## src/rtl/univ_shift_reg.sv

```systemverilog
// WIDTH-bit universal register: hold/load/shift/rotate/clear plus a multi-cycle
// burst-rotate engine. Define USR_PARITY_EN to add the parity output and the parity_err load gate.
module univ_shift_reg #(
  parameter int              WIDTH     = 8,
  parameter logic [WIDTH-1:0] RESET_VAL = '0,
  localparam int             AW        = $clog2(WIDTH) + 1
) (
  input  logic             clk,
  input  logic             reset,
  input  logic             en,
  input  logic [2:0]       mode,
  input  logic [WIDTH-1:0] d,
  input  logic             ser_in_l,
  input  logic             ser_in_r,
  input  logic             start,
  input  logic             burst_dir,
  input  logic [AW-1:0]    amount,
`ifdef USR_PARITY_EN
  input  logic             parity_err,
  output logic             parity,
`endif
  output logic [WIDTH-1:0] q,
  output logic [WIDTH-1:0] q_prev,
  output logic             ser_out_l,
  output logic             ser_out_r,
  output logic             busy,
  output logic             done
);

  localparam logic [2:0] M_HOLD  = 3'b000;
  localparam logic [2:0] M_LOAD  = 3'b001;
  localparam logic [2:0] M_SHL   = 3'b010;
  localparam logic [2:0] M_SHR   = 3'b011;
  localparam logic [2:0] M_ROL   = 3'b100;
  localparam logic [2:0] M_ROR   = 3'b101;
  localparam logic [2:0] M_CLEAR = 3'b110;

  localparam logic [1:0] S_IDLE  = 2'd0;
  localparam logic [1:0] S_SHIFT = 2'd1;
  localparam logic [1:0] S_DONE  = 2'd2;

  logic [1:0]       r_state, w_state_next;
  logic [AW-1:0]    r_cnt, w_cnt_next;
  logic             r_dir, w_dir_next;
  logic [WIDTH-1:0] r_q, r_q_prev, w_q_next, w_op_q;
  logic [WIDTH-1:0] w_rol, w_ror;
  logic             w_rej;

  assign w_rol = {r_q[WIDTH-2:0], r_q[WIDTH-1]};
  assign w_ror = {r_q[0], r_q[WIDTH-1:1]};

`ifdef USR_PARITY_EN
  assign w_rej = parity_err && (mode == M_LOAD);
`else
  assign w_rej = 1'b0;
`endif

  always_comb begin
    // NOTE: every output gets a default first so no path can infer a latch.
    w_op_q = r_q;
    case (mode)
      M_LOAD:  w_op_q = d;
      M_SHL:   w_op_q = {r_q[WIDTH-2:0], ser_in_r};
      M_SHR:   w_op_q = {ser_in_l, r_q[WIDTH-1:1]};
      M_ROL:   w_op_q = w_rol;
      M_ROR:   w_op_q = w_ror;
      M_CLEAR: w_op_q = '0;
      M_HOLD:  w_op_q = r_q;
      default: w_op_q = r_q;
    endcase
  end

  always_comb begin
    w_q_next     = r_q;
    w_state_next = r_state;
    w_cnt_next   = r_cnt;
    w_dir_next   = r_dir;
    case (r_state)
      S_IDLE: begin
        // start takes priority over any simultaneous mode operation
        if (start) begin
          if (amount != '0) begin
            w_cnt_next   = amount;
            w_dir_next   = burst_dir;
            w_state_next = S_SHIFT;
          end else begin
            w_state_next = S_DONE;
          end
        end else if (en) begin
          if (w_rej) w_state_next = S_DONE;
          else       w_q_next     = w_op_q;
        end
      end
      S_SHIFT: begin
        w_q_next   = r_dir ? w_ror : w_rol;
        w_cnt_next = r_cnt - AW'(1);
        if (r_cnt == AW'(1)) w_state_next = S_DONE;
      end
      S_DONE:  w_state_next = S_IDLE;
      default: w_state_next = S_IDLE;
    endcase
  end

  always_ff @(posedge clk) begin
    // NOTE: sequential state uses non-blocking assignments so every register
    // samples pre-edge values regardless of statement order.
    if (reset) begin
      r_state  <= S_IDLE;
      r_cnt    <= '0;
      r_dir    <= 1'b0;
      r_q      <= RESET_VAL;
      r_q_prev <= RESET_VAL;
    end else begin
      r_state <= w_state_next;
      r_cnt   <= w_cnt_next;
      r_dir   <= w_dir_next;
      r_q     <= w_q_next;
      if (w_q_next != r_q) r_q_prev <= r_q;
    end
  end

`ifdef USR_PARITY_EN
  logic r_parity;
  always_ff @(posedge clk) begin
    if (reset) r_parity <= ^RESET_VAL;
    else       r_parity <= ^w_q_next;
  end
  assign parity = r_parity;
`endif

  assign q         = r_q;
  assign q_prev    = r_q_prev;
  assign ser_out_l = r_q[WIDTH-1];
  assign ser_out_r = r_q[0];
  assign busy      = (r_state == S_SHIFT);
  assign done      = (r_state == S_DONE);

endmodule

```

## config.mk

```make
export PLATFORM = ihp-sg13g2
export DESIGN_NAME = univ_shift_reg
export DESIGN_NICKNAME = d
export VERILOG_FILES = /design/src/rtl/univ_shift_reg.sv
export SDC_FILE = /design/constraint.sdc
export NUM_CORES = 1
export LEC_CHECK = 0
export BUFFER_PORTS_ARGS = -buffer_cell sg13g2_buf_2
export CAP_MARGIN = 20
export CORE_MARGIN = 25
export CORE_UTILIZATION = 30
export CTS_BUF_LIST = sg13g2_buf_8
export DETAILED_ROUTE_END_ITERATION = 10
export GPL_TIMING_DRIVEN = 1
export PLACE_DENSITY = 0.55
export RECOVER_POWER = 50
export SLEW_MARGIN = 5
export SYNTH_ARGS = -nofsm -noshare
export SYNTH_HDL_FRONTEND = slang
export SYNTH_SLANG_ARGS = --single-unit
```

## constraint.sdc

```tcl
create_clock -name clk -period 2.4 [get_ports clk]
set_clock_uncertainty 0.2 [all_clocks]
set_input_delay 0.48 -clock clk [delete_from_list [all_inputs] [get_ports clk]]
set_output_delay 0.48 -clock clk [all_outputs]
set_load 0.01 [all_outputs]
```

# [Yosys cells after proc, flatten, opt, wreduce, memory -nomap -nowiden]
# Index checks and enable logic that the tools add are counted.
# W data, S select, Z words.
[op_classes] n_addsub=1 eq_ne=13 n_mux=12 n_reduce_logical=6
[op_table] operator="$pmux W8 S6" count=1
[op_table] operator="$mux W8" count=3
[op_table] operator="$pmux W8 S2" count=1
[op_table] operator="$eq A3 B3 Y1 const B" count=3
[op_table] operator="$mux W4" count=2
[op_table] operator="$ne A8 B8 Y1" count=1
[op_table] operator="$pmux W4 S2" count=1
[op_table] operator="$eq A3 B2 Y1 const B" count=2
[op_table] operator="$mux W2" count=3
[op_table] operator="$reduce_and A3 Y1" count=2
[op_table] operator="$eq A4 B1 Y1 const B" count=1
[op_table] operator="$ne A2 B2 Y1 const B" count=2
[op_table] operator="$pmux W2 S2" count=1
[op_table] operator="$reduce_bool A4 Y1" count=1
[op_table] operator="$sub A4 B1 Y4 const B" count=1
[op_table] operator="$eq A3 B1 Y1 const B" count=1
[op_table] operator="$eq A2 B1 Y1 const B" count=1
[op_table] operator="$eq A2 B2 Y1 const B" count=1
[op_table] operator="$logic_not A2 Y1" count=1
[op_table] operator="$ne A2 B1 Y1 const B" count=1
[op_table] operator="$reduce_and A2 Y1" count=1
[op_table] operator="$reduce_bool A2 Y1" count=1
[word_totals] ff_bits=23 input_bits=22 output_inout_bits=20 word_cells=37

# [Longest topological paths before layout]
# Gate-level depths: netlist (run 1).
[logic_depth] depth_word=6 mapped_depth=10 ltp_nobuf=9

# [Least setup slack after synthesis (run 1)]
# OpenSTA, ideal clock, no wires.
[synth_path] path_type="input to register" start="input mode[1]" end="register r_q_prev[0], in the netlist q_prev[0]" setup_ns=0.122 arrival_ns=1.802 t_required_ns=2.078 setup_slack_ns=0.276 cell_stages=8 n_path_buf=1 path_cell_list="buf_8 -> xor2_1 -> nand4_1 -> o21ai_1 -> or4_1 -> nand4_1 -> nor4_2 -> mux2_1"
[synth_via] elab_chain_cells=6 word_cells_on_any_way=11 cone_classes="7 x eq/ne; 4 x mux"
[synth_rtl] element="start, declared" line_no="11" text="input logic [2:0] mode,"
[synth_rtl] element="$eq A3 B3 Y1, or another cell as far along" line_no="61" text="case (mode)"
[synth_rtl] element="$pmux W8 S6 (*)" line_no="61"
[synth_rtl] element="$mux W8 (*)" line_no="89" text="end else if (en) begin"
[synth_rtl] element="$mux W8 (*)" line_no="81" text="if (start) begin"
[synth_rtl] element="$pmux W8 S2 (*)" line_no="78" text="case (r_state)"
[synth_rtl] element="$ne A8 B8 Y1 (*)" line_no="118" text="if (w_q_next != r_q) r_q_prev <= r_q;"
[synth_rtl] element="end signal, assigned" line_no="118"
[synth_rtl] element="end, declared" line_no="45" text="logic [WIDTH-1:0] r_q, r_q_prev, w_q_next, w_op_q;"
# Every way passes the cells marked *; elsewhere a longest branch is shown, timed or not.
# A chain may end at the register's enable or synchronous reset.

# [Worst setup path in the final report (run 1)]
[layout_path] start="input mode[1]" end="register r_q_prev[1], in the netlist q_prev[1]"
# Same word-level chain as after synthesis.

==> run metrics, run 1 <==
final setup margin 270 ps; Post-CTS Setup Bufs 0; DP Wirelength 6010 um; Sequential cell area around 0.0011 mm2; Max Clk Rate 469 MHz; Worst setup EP type register; sequential element share of the synthesized area 0.349; critical path depth 9; Synth Flop Type dfrbpq_1; Max-slew headroom 0.874; Layout Utilization 0.367; post-synth top area share 0.349; Hold WC Path Type register to register; max-fanout violation count 0; CP Data Required Time 2220 ps; fillers 730; grt Metal2 use 0.104; Synth area leader dfrbpq_1; Slew @ Worst Pin 316 ps; mean post-synth cell area ~14 um2; Lkg Pwr 422 nW; Int Pwr 0.000783 W; cts hold-fix bufs 0; Comb pwr share 0.185; tap cell count 0; area of the multi-input gates 0.00189 mm2; die width 154 um; synth top area cells dfrbpq_1 35%, mux2_1 15%, nor2b_1 6.2%; Worst-path clk slew 30 ps; clock power share 0.252; most common cell in the netlist mux2_1; Seq cells post-synth 23; core area 0.0105 mm2; largest net degree at the start of global routing 9; Top delay family on crit path simple AND/OR/NAND/NOR gates; Initial Utilization 0.307; Pre-Repair DR Iteration Count 4; worst hold slack about 120 ps; WS Path Type input pin to register; First DRT Iteration DRCs 76; Vias roughly 1700; Design Area, Final 0.00386 mm2; Metal4 Use GR 0.000576; CTS tree done; CTS Sinks 23; initial antenna violation count 0; Rows 27; final setup fails 0; status completed; Sw Pwr 0.000206 W; routed wire length per instance 23.9 um; Worst R2R End q_prev[1]; Startpoint Class input pin; Worst Path Max Fanout 8; Max Cap Violations 0; crit-path cells buf_2 -> xor2_1 -> nand4_1 -> o21ai_1 -> or4_1 -> nand4_1 -> nor4_2 -> buf_2 -> mux2_1; FF-to-FF path depth 9; post-cts repair resize count 0; vias per cell 5.59; NumNets Final 324; DP Area 0.00378 mm2; worst reg-to-reg setup slack around 320 ps; n_diodes 0; max incr delay on CP 290 ps; Overflow after GRT 0; port buffer count 41; grt Metal3 use 0.0667; Total Wirelength 7200 um; H-Tree Level Count 2; Netlist cell types 31; Slowest-stage cell, CP xor2_1; part of the power in registers 0.564; layout cell share with drive strength beyond 1 0.0997; global-route wire length before repair 11200 um; Crit. Startpoint mode[1]; PD cells between 200 and 300 mW/mm2; YS warnings 1; vias in the first global route 1771; DRC violations left 0; CP bufs+invs 2; DP Worst Slack 124 ps; reg2reg start r_state[0]; final setup TNS 0 ps; Die ar. between 0.02 and 0.025 mm2; WP data arrival approximately 2000 ps; GRT Max-Usage Layer Metal2; Slew Viols, Final 0; switching portion of total power 0.208; worst-skew pair later-pin latency around 140 ps; Die Span Y 154 um; GRT Overall Usage 0.0417; Mapped Cells 226; min Tclk post-route between 2000 and 2500 ps; Setup crit end q_prev[1]; top post-synthesis cells by count 27 x mux2_1, 23 x dfrbpq_1, 23 x nor2_1; RSZ-0062 raised after global routing false; root buf cell buf_8; IO Pins 42; Area Overhead vs Synth 19.5%; GPL Wtd Cong 0.485; Antenna Nets Post-Route 0; CTS max path bufs 2; Final Hold Viols 0; Post-Syn Area 0.00323 mm2; CTS Buf Count 5; final period utilization 0.888; VDD IR max around 0.0017 V
## cells by family after synthesis
logic type / Yosys count / synth area share
AO/OA/AOI/OAI: 36 / 0.111
multiplexers: 27 / 0.152
XOR/XNOR: 1 / 0.00449
AND/OR/NAND/NOR: 111 / 0.317
buffers and inverters: 27 / 0.0651
flip-flops: 23 / 0.349
other: 1 / 0.00224
## stage by stage
step / power (W) / instances
CTS: 0.00100 / 301
detailed placement: 0.000748 / 295
finish: 0.000989 / 301
floorplan: 0.000695 / 248
global route: 0.00104 / 301
global placement: 0.000747 / 295
## placed cells by master, fill, tap and decap left out
cell type  netlist  routed
nand3_1          7       7
a21oi_1         14      14
mux2_1          27      27
dfrbpq_1        23      23
nand4_1         16      16
nor4_2           1       1
or3_1            1       1
tiehi            1      23
nor3_1           6       6
o21ai_1         10      10
and4_1           1       1
inv_1           11      12
nand2_1         13      13
buf_1            8      41
buf_8            1       5
nand2b_1         6       6
xor2_1           1       1
a21o_1           2       2
nor2b_1         22      22
nor2_1          23      23
nor2b_2          1       1
a22oi_1          8       8
nand2_2          1       1
or2_1            3       3
and3_1           4       4
buf_2            6      22
and2_1           1       1
or4_1            1       1
nor4_1           4       4
a221oi_1         2       2
## tightest hold or removal path, cell delays in order (launching register included)
cell and delay, ps:
dfrbpq_1 180, a22oi_1 70, nor2_1 40
## registers in the layout, indices dropped and copies added, names as in the netlist
register  flops
q             8
q_prev        8
r_cnt         4
r_state       2
r_dir         1
## how the worst min path moves through the flow
| stage | to | cells after the start | start |
|---|---|---|---|
| global route | r_cnt[2] | 2 | r_cnt[2] |
| floorplan | r_cnt[2] | 2 | r_cnt[2] |
| CTS | r_cnt[2] | 2 | r_cnt[2] |
| detailed placement | r_cnt[2] | 2 | r_cnt[2] |
| global placement | r_cnt[2] | 2 | r_cnt[2] |
| finish | r_cnt[2] | 2 | r_cnt[2] |
## power groups by stage
| stage | registers (W) | clock network (W) | logic (W) |
|---|---|---|---|
| finish | 0.000557 | 0.000249 | 0.000183 |
| detailed placement | 0.000562 | 0 | 0.000186 |
| floorplan | 0.000559 | 0 | 0.000136 |
| CTS | 0.000557 | 0.000257 | 0.000186 |
| global route | 0.000560 | 0.000273 | 0.000204 |
| global placement | 0.000562 | 0 | 0.000185 |
## final cells by class
cell class | instances | share of cell area
clock buffers | 5 | 0.0305
clock inverters | 1 | 0.00141
inverters | 11 | 0.0155
multi-input cells | 175 | 0.489
flip-flops and latches | 23 | 0.292
tie cells | 23 | 0.0432
repair buffers | 63 | 0.129
## per-layer routing
metal   up-vias  routed length, um
Metal4        0                 85
Metal1      952                  -
Metal2      713               3980
Metal3       17               3140
Metal5        -                  0
Power figures use the tool's default switching activity.
==> run 2: changes to the inputs <==
- CELL_PAD_IN_SITES_DETAIL_PLACEMENT: not set -> 0
- CELL_PAD_IN_SITES_GLOBAL_PLACEMENT: not set -> 1
- CORE_MARGIN: 25 -> 24
- PLACE_DENSITY: 0.55 -> 0.67
==> run metrics, run 2 (synthesized netlist as in run 1, its figures left out) <==
n_diodes 0; Vias 1728; CP bufs+invs 3; Slowest-stage cell, CP a221oi_1; VDD IR max 0.00187 V; Layout Utilization 0.379; CTS Sinks 23; Slew @ Worst Pin ~330 ps; Startpoint Class input pin; CTS tree done; FF-to-FF path depth 9; Worst Path Max Fanout 8; status completed; largest net degree at the start of global routing 9; commonest non-fill, non-tap cell in the layout buf_1; WP data arrival roughly 2000 ps; RSZ-0062 raised after global routing false; Antenna Nets Post-Route 0; IO Pins 42; Lkg Pwr 401 nW; global-route wire length before repair 11800 um; initial antenna violation count 0; Hold WC Path Type register to register; Post-CTS Setup Bufs 0; Max-slew headroom 0.868; core area 0.0102 mm2; Worst R2R End q_prev[6]; DRC violations left 0; H-Tree Level Count 2; port buffer count 41; post-cts repair resize count 0; CTS Buf Count 5; Worst-path clk slew 30 ps; First DRT Iteration DRCs around 130; crit-path cells buf_2 -> buf_2 -> mux2_1 -> and4_1 -> a221oi_1 -> or2_1 -> nand4_1 -> nor4_2 -> buf_2 -> mux2_1; Slew Viols, Final 0; vias in the first global route 1810; Worst setup EP type register; routed wire length per instance between 20 and 30 um; max-fanout violation count 0; Max Cap Violations 0; Top delay family on crit path simple AND/OR/NAND/NOR gates; critical path depth 10; worst hold slack 123 ps; Pre-Repair DR Iteration Count 4; GPL Wtd Cong 0.492; cts hold-fix bufs 0; Final Hold Viols 0; Die Span Y about 150 um; most used cell, CP buf_2; max incr delay on CP 190 ps; root buf cell buf_8; CP Data Required Time 2230 ps; PD cells 260 mW/mm2; worst-skew pair later-pin latency 150 ps; Initial Utilization 0.317; layout cell share with drive strength beyond 1 0.107; GRT Overall Usage 0.0450; CTS max path bufs 2; Rows 26; reg2reg start r_state[1]; Area Overhead vs Synth 19.4%; final setup TNS 0 ps; worst reg-to-reg setup slack approximately 320 ps; NumNets Final 323; Max Clk Rate 463 MHz; final period utilization 0.900; Overflow after GRT 0; Setup crit end q_prev[6]; Crit. Startpoint mode[0]; DP Wirelength 6230 um; min Tclk post-route 2160 ps; commonest cells after routing, fill and taps aside 38 x buf_1, 27 x mux2_1, 24 x buf_2; WS Path Type input pin to register; final setup fails 0; die width 152 um; Die ar. 0.0230 mm2; vias per cell 5.76; tap cell count 0; Total Wirelength ~7600 um
[run 2: cell types whose count changed in the layout (fill, tap and decap cells not counted)]
cell,previous run,this run
buf_2,22,24
buf_1,41,38
[run 2: per-layer routing]
metal,GRT usage,wire (um)
Metal3,0.0758,3510
Metal2,0.108,4040
Metal4,0,63
Metal5,0,0
[run 2: metrics by stage]
| step | instance area (um2) | setup slack [ps] | instances | total power (W) |
|---|---|---|---|---|
| 2_1_floorplan | 3390 | 276 | 248 | 0.000695 |
| 3_3_place_gp | 3770 | 91.9 | 294 | 0.000749 |
| 3_5_place_dp | 3770 | 63.9 | 294 | 0.000749 |
| 4_1_cts | 3900 | 225 | 300 | 0.00102 |
| 5_1_grt | 3860 | 121 | 300 | 0.00105 |
| 6_report | 3860 | 239 | 300 | 0.00100 |
[run 2: cell type report]
cell class	count	area, um2
sequential	23	1130
clock inverter	1	5.44
fill	702	6330
inverter	11	59.9
clock buffer	5	118
timing repair buffer	62	494
tie	23	167
multi-input combinational	175	1890
[run 2: how the worst min path moves through the flow]
stage / end / cells past startpoint / slack (ps) / from
CTS: r_cnt[3] / 2 / 120 / r_cnt[3]
global route: r_cnt[3] / 2 / 140 / r_cnt[3]
floorplan: r_cnt[2] / 2 / 90 / r_cnt[2]
finish: r_cnt[3] / 2 / 120 / r_cnt[3]
global placement: r_cnt[3] / 2 / 120 / r_cnt[3]
detailed placement: r_cnt[3] / 2 / 110 / r_cnt[3]
[run 2: report_power, final]
part	internal (W)	total [W]	switching, W
logic	0.0000836	0.000183	0.0000992
registers	0.000544	0.000559	0.0000150
clock network	0.000155	0.000260	0.000105
total	0.000783	0.00100	0.000219
[run 2: tightest hold or removal path, cell delays in order, from the launching register on]
cell and delay [ps]:
dfrbpq_1 180, a22oi_1 60, nor2_1 40
==> run 3: changes to the inputs <==
- ABC_AREA: not set -> 1
- PLACE_DENSITY: 0.67 -> 0.71
- clock period: 2.4 -> 1.8 ns (I/O delays scaled with it)
==> run metrics, run 3 <==
status complete, but fails checks; failing checks setup timing; Max Cap Violations 0; Overflow after GRT 0; Antenna Nets Post-Route 0; WHS Endpoint r_dir; Hold Crit Start r_dir; IO Pins 42; final setup fails 8; Crit. Startpoint mode[0]; most common cell in the netlist nand2_1; max incr delay on CP about 120 ps; final setup margin -24.3 ps; Initial Utilization 0.312; commonest non-fill, non-tap cell in the layout nand2_1; First DRT Iteration DRCs 89; top post-synthesis cells by count 103 x nand2_1, 40 x nand3_1, 31 x inv_1; YS warnings 1; mean post-synth cell area between 10 and 15 um2; Synth Flop Type dfrbpq_1; worst-skew pair later-pin latency 140 ps; FF-to-FF path depth 16; WL Metal2 4170 um; CTS tree done; NumNets Final 418; Max Clk Rate 548 MHz; Mapped Cells 293; Total Wirelength 7660 um; Metal4 wire len 84 um; Max-slew headroom 0.812; worst reg-to-reg setup slack 130 ps; CTS max path bufs 2; RSZ-0062 raised after global routing true; Hold Crit Depth 2; Slew Viols, Final 0; root buf cell buf_8; synth top area cells dfrbpq_1 34%, nand2_1 22%, nand3_1 11%; global-route wire length before repair 12000 um; VDD IR max slightly above 0.004 V; Slowest-stage cell, CP nor2_2; commonest cells after routing, fill and taps aside 87 x nand2_1, 49 x buf_1, 40 x nand3_1; Die ar. 0.0237 mm2; Lkg Pwr 411 nW; Netlist cell types 24; WS Path Type input pin to register; Startpoint Class input pin; H-Tree Level Count 2; DRC violations left 0; Slew @ Worst Pin 472 ps; largest net degree at the start of global routing 9; Area Overhead vs Synth 31.8%; Hold WC Path Type register to register; GPL Wtd Cong 0.480; Post-Syn Area about 0.0034 mm2; die width 154 um; WP data arrival 1640 ps; Final Hold Viols 0; CP bufs+invs 3; Die Span Y 154 um; port buffer count 41; min Tclk post-route 1820 ps; sequential element share of the synthesized area 0.335; max-fanout violation count 0; Seq cells post-synth 23; Pre-Repair DR Iteration Count 4; PD cells about 400 mW/mm2; post-synth top area share 0.335; CTS Sinks 23; vias in the first global route 2021; n_diodes 0; Top delay family on crit path simple AND/OR/NAND/NOR gates; DP Area 0.00405 mm2; Design Area, Final 0.00443 mm2; tap cell count 0; core area 0.0108 mm2; reg2reg start q[7]; DR WL Metal3 between 3000 and 4000 um; routed wire length per instance 19.4 um; vias per cell 5.00; Worst Path Max Fanout 7; DP Wirelength ~6200 um; Worst-path clk slew around 30 ps; CP Data Required Time 1620 ps; Vias 1974; final setup TNS -103 ps; most used cell, CP nand2_2; Worst setup EP type register; initial antenna violation count 0; layout cell share with drive strength beyond 1 0.230; Rows 27; Layout Utilization 0.411; Synth area leader dfrbpq_1; CTS Buf Count 5; Worst R2R End q_prev[0]; GRT Overall Usage 0.0439; crit-path cells buf_16 -> nor2_2 -> nand2_2 -> nand2_2 -> buf_1 -> nand2_2 -> nand3_1 -> nand2_1 -> nand2_2 -> nand2_2 -> nand2_2 -> nor2_2 -> nor2_2 -> nand2_2 -> nor2_2 -> nand2_2 -> buf_8 -> nand2_2 -> nor2b_2; final period utilization 1.01; top layer reached by signal wires Metal4
-- run 3: cell count changes after synthesis, sizes merged, moves of 4 or more --
cell | before | now
a22oi | 8 | 0
and2 | 1 | 6
buf | 16 | 10
inv | 11 | 31
mux2 | 27 | 0
nand2 | 14 | 117
nand2b | 6 | 2
nand3 | 7 | 40
nand4 | 16 | 3
nor2 | 23 | 19
nor2b | 23 | 11
nor4 | 5 | 1
-- run 3: area by class of cell --
class                   instances  area (um2)
clock buffers                   5         118
clock inverters                 1        5.44
fillers                       738        6340
inverters                      31         172
multi-input cells             228        2020
flip-flops and latches         23        1130
tie cells                      23         167
repair buffers                 84         818
-- run 3: cell families after synthesis --
group,share of synthesized area
buffers and inverters,0.0826
other,0.00216
flip-flops,0.335
AO/OA/AOI/OAI,0.0648
AND/OR/NAND/NOR,0.515
-- run 3: worst max-delay path by stage --
stage	to	slack, ps	cells after the start
2_1_floorplan	q_prev[0]	3	16
3_3_place_gp	q_prev[5]	-160	18
3_5_place_dp	q_prev[0]	-180	18
4_1_cts	q_prev[3]	7	17
5_1_grt	q_prev[0]	-140	19
6_report	q_prev[0]	-20	19
-- run 3: report_power, final --
group | switching (W) | total [W] | internal [W]
registers | 0.0000354 | 0.000842 | 0.000806
logic | 0.000298 | 0.000618 | 0.000319
clock network | 0.000126 | 0.000333 | 0.000206
total | 0.000459 | 0.00179 | 0.00133
-- run 3: layer usage --
layer   track usage  up-vias
Metal2        0.106      840
Metal4            0        0
Metal1            -     1122
Metal3       0.0730       12
Metal5            0        -
-- run 3: tightest hold or removal path: stages, from the launching register on --
cell	delay, ps
dfrbpq_1	170
inv_1	40
a21oi_1	50
-- run 3: stage by stage --
stage	setup slack (ps)	hold WS [ps]	cells	total power [W]
after global placement	-162	87.1	377	0.00138
after detailed placement	-179	90.3	377	0.00138
after global routing	-144	130	395	0.00190
after CTS	6.55	99.5	388	0.00177
after floorplan	2.68	92.6	315	0.00120
final	-24.3	94.7	395	0.00179
-- run 3: timing repair --
action,in CTS,in global routing
setup endpoints to repair,8,8
setup buffers,5,7
gates resized for setup,14,17
hold buffers,0,0
pin swaps,9,16
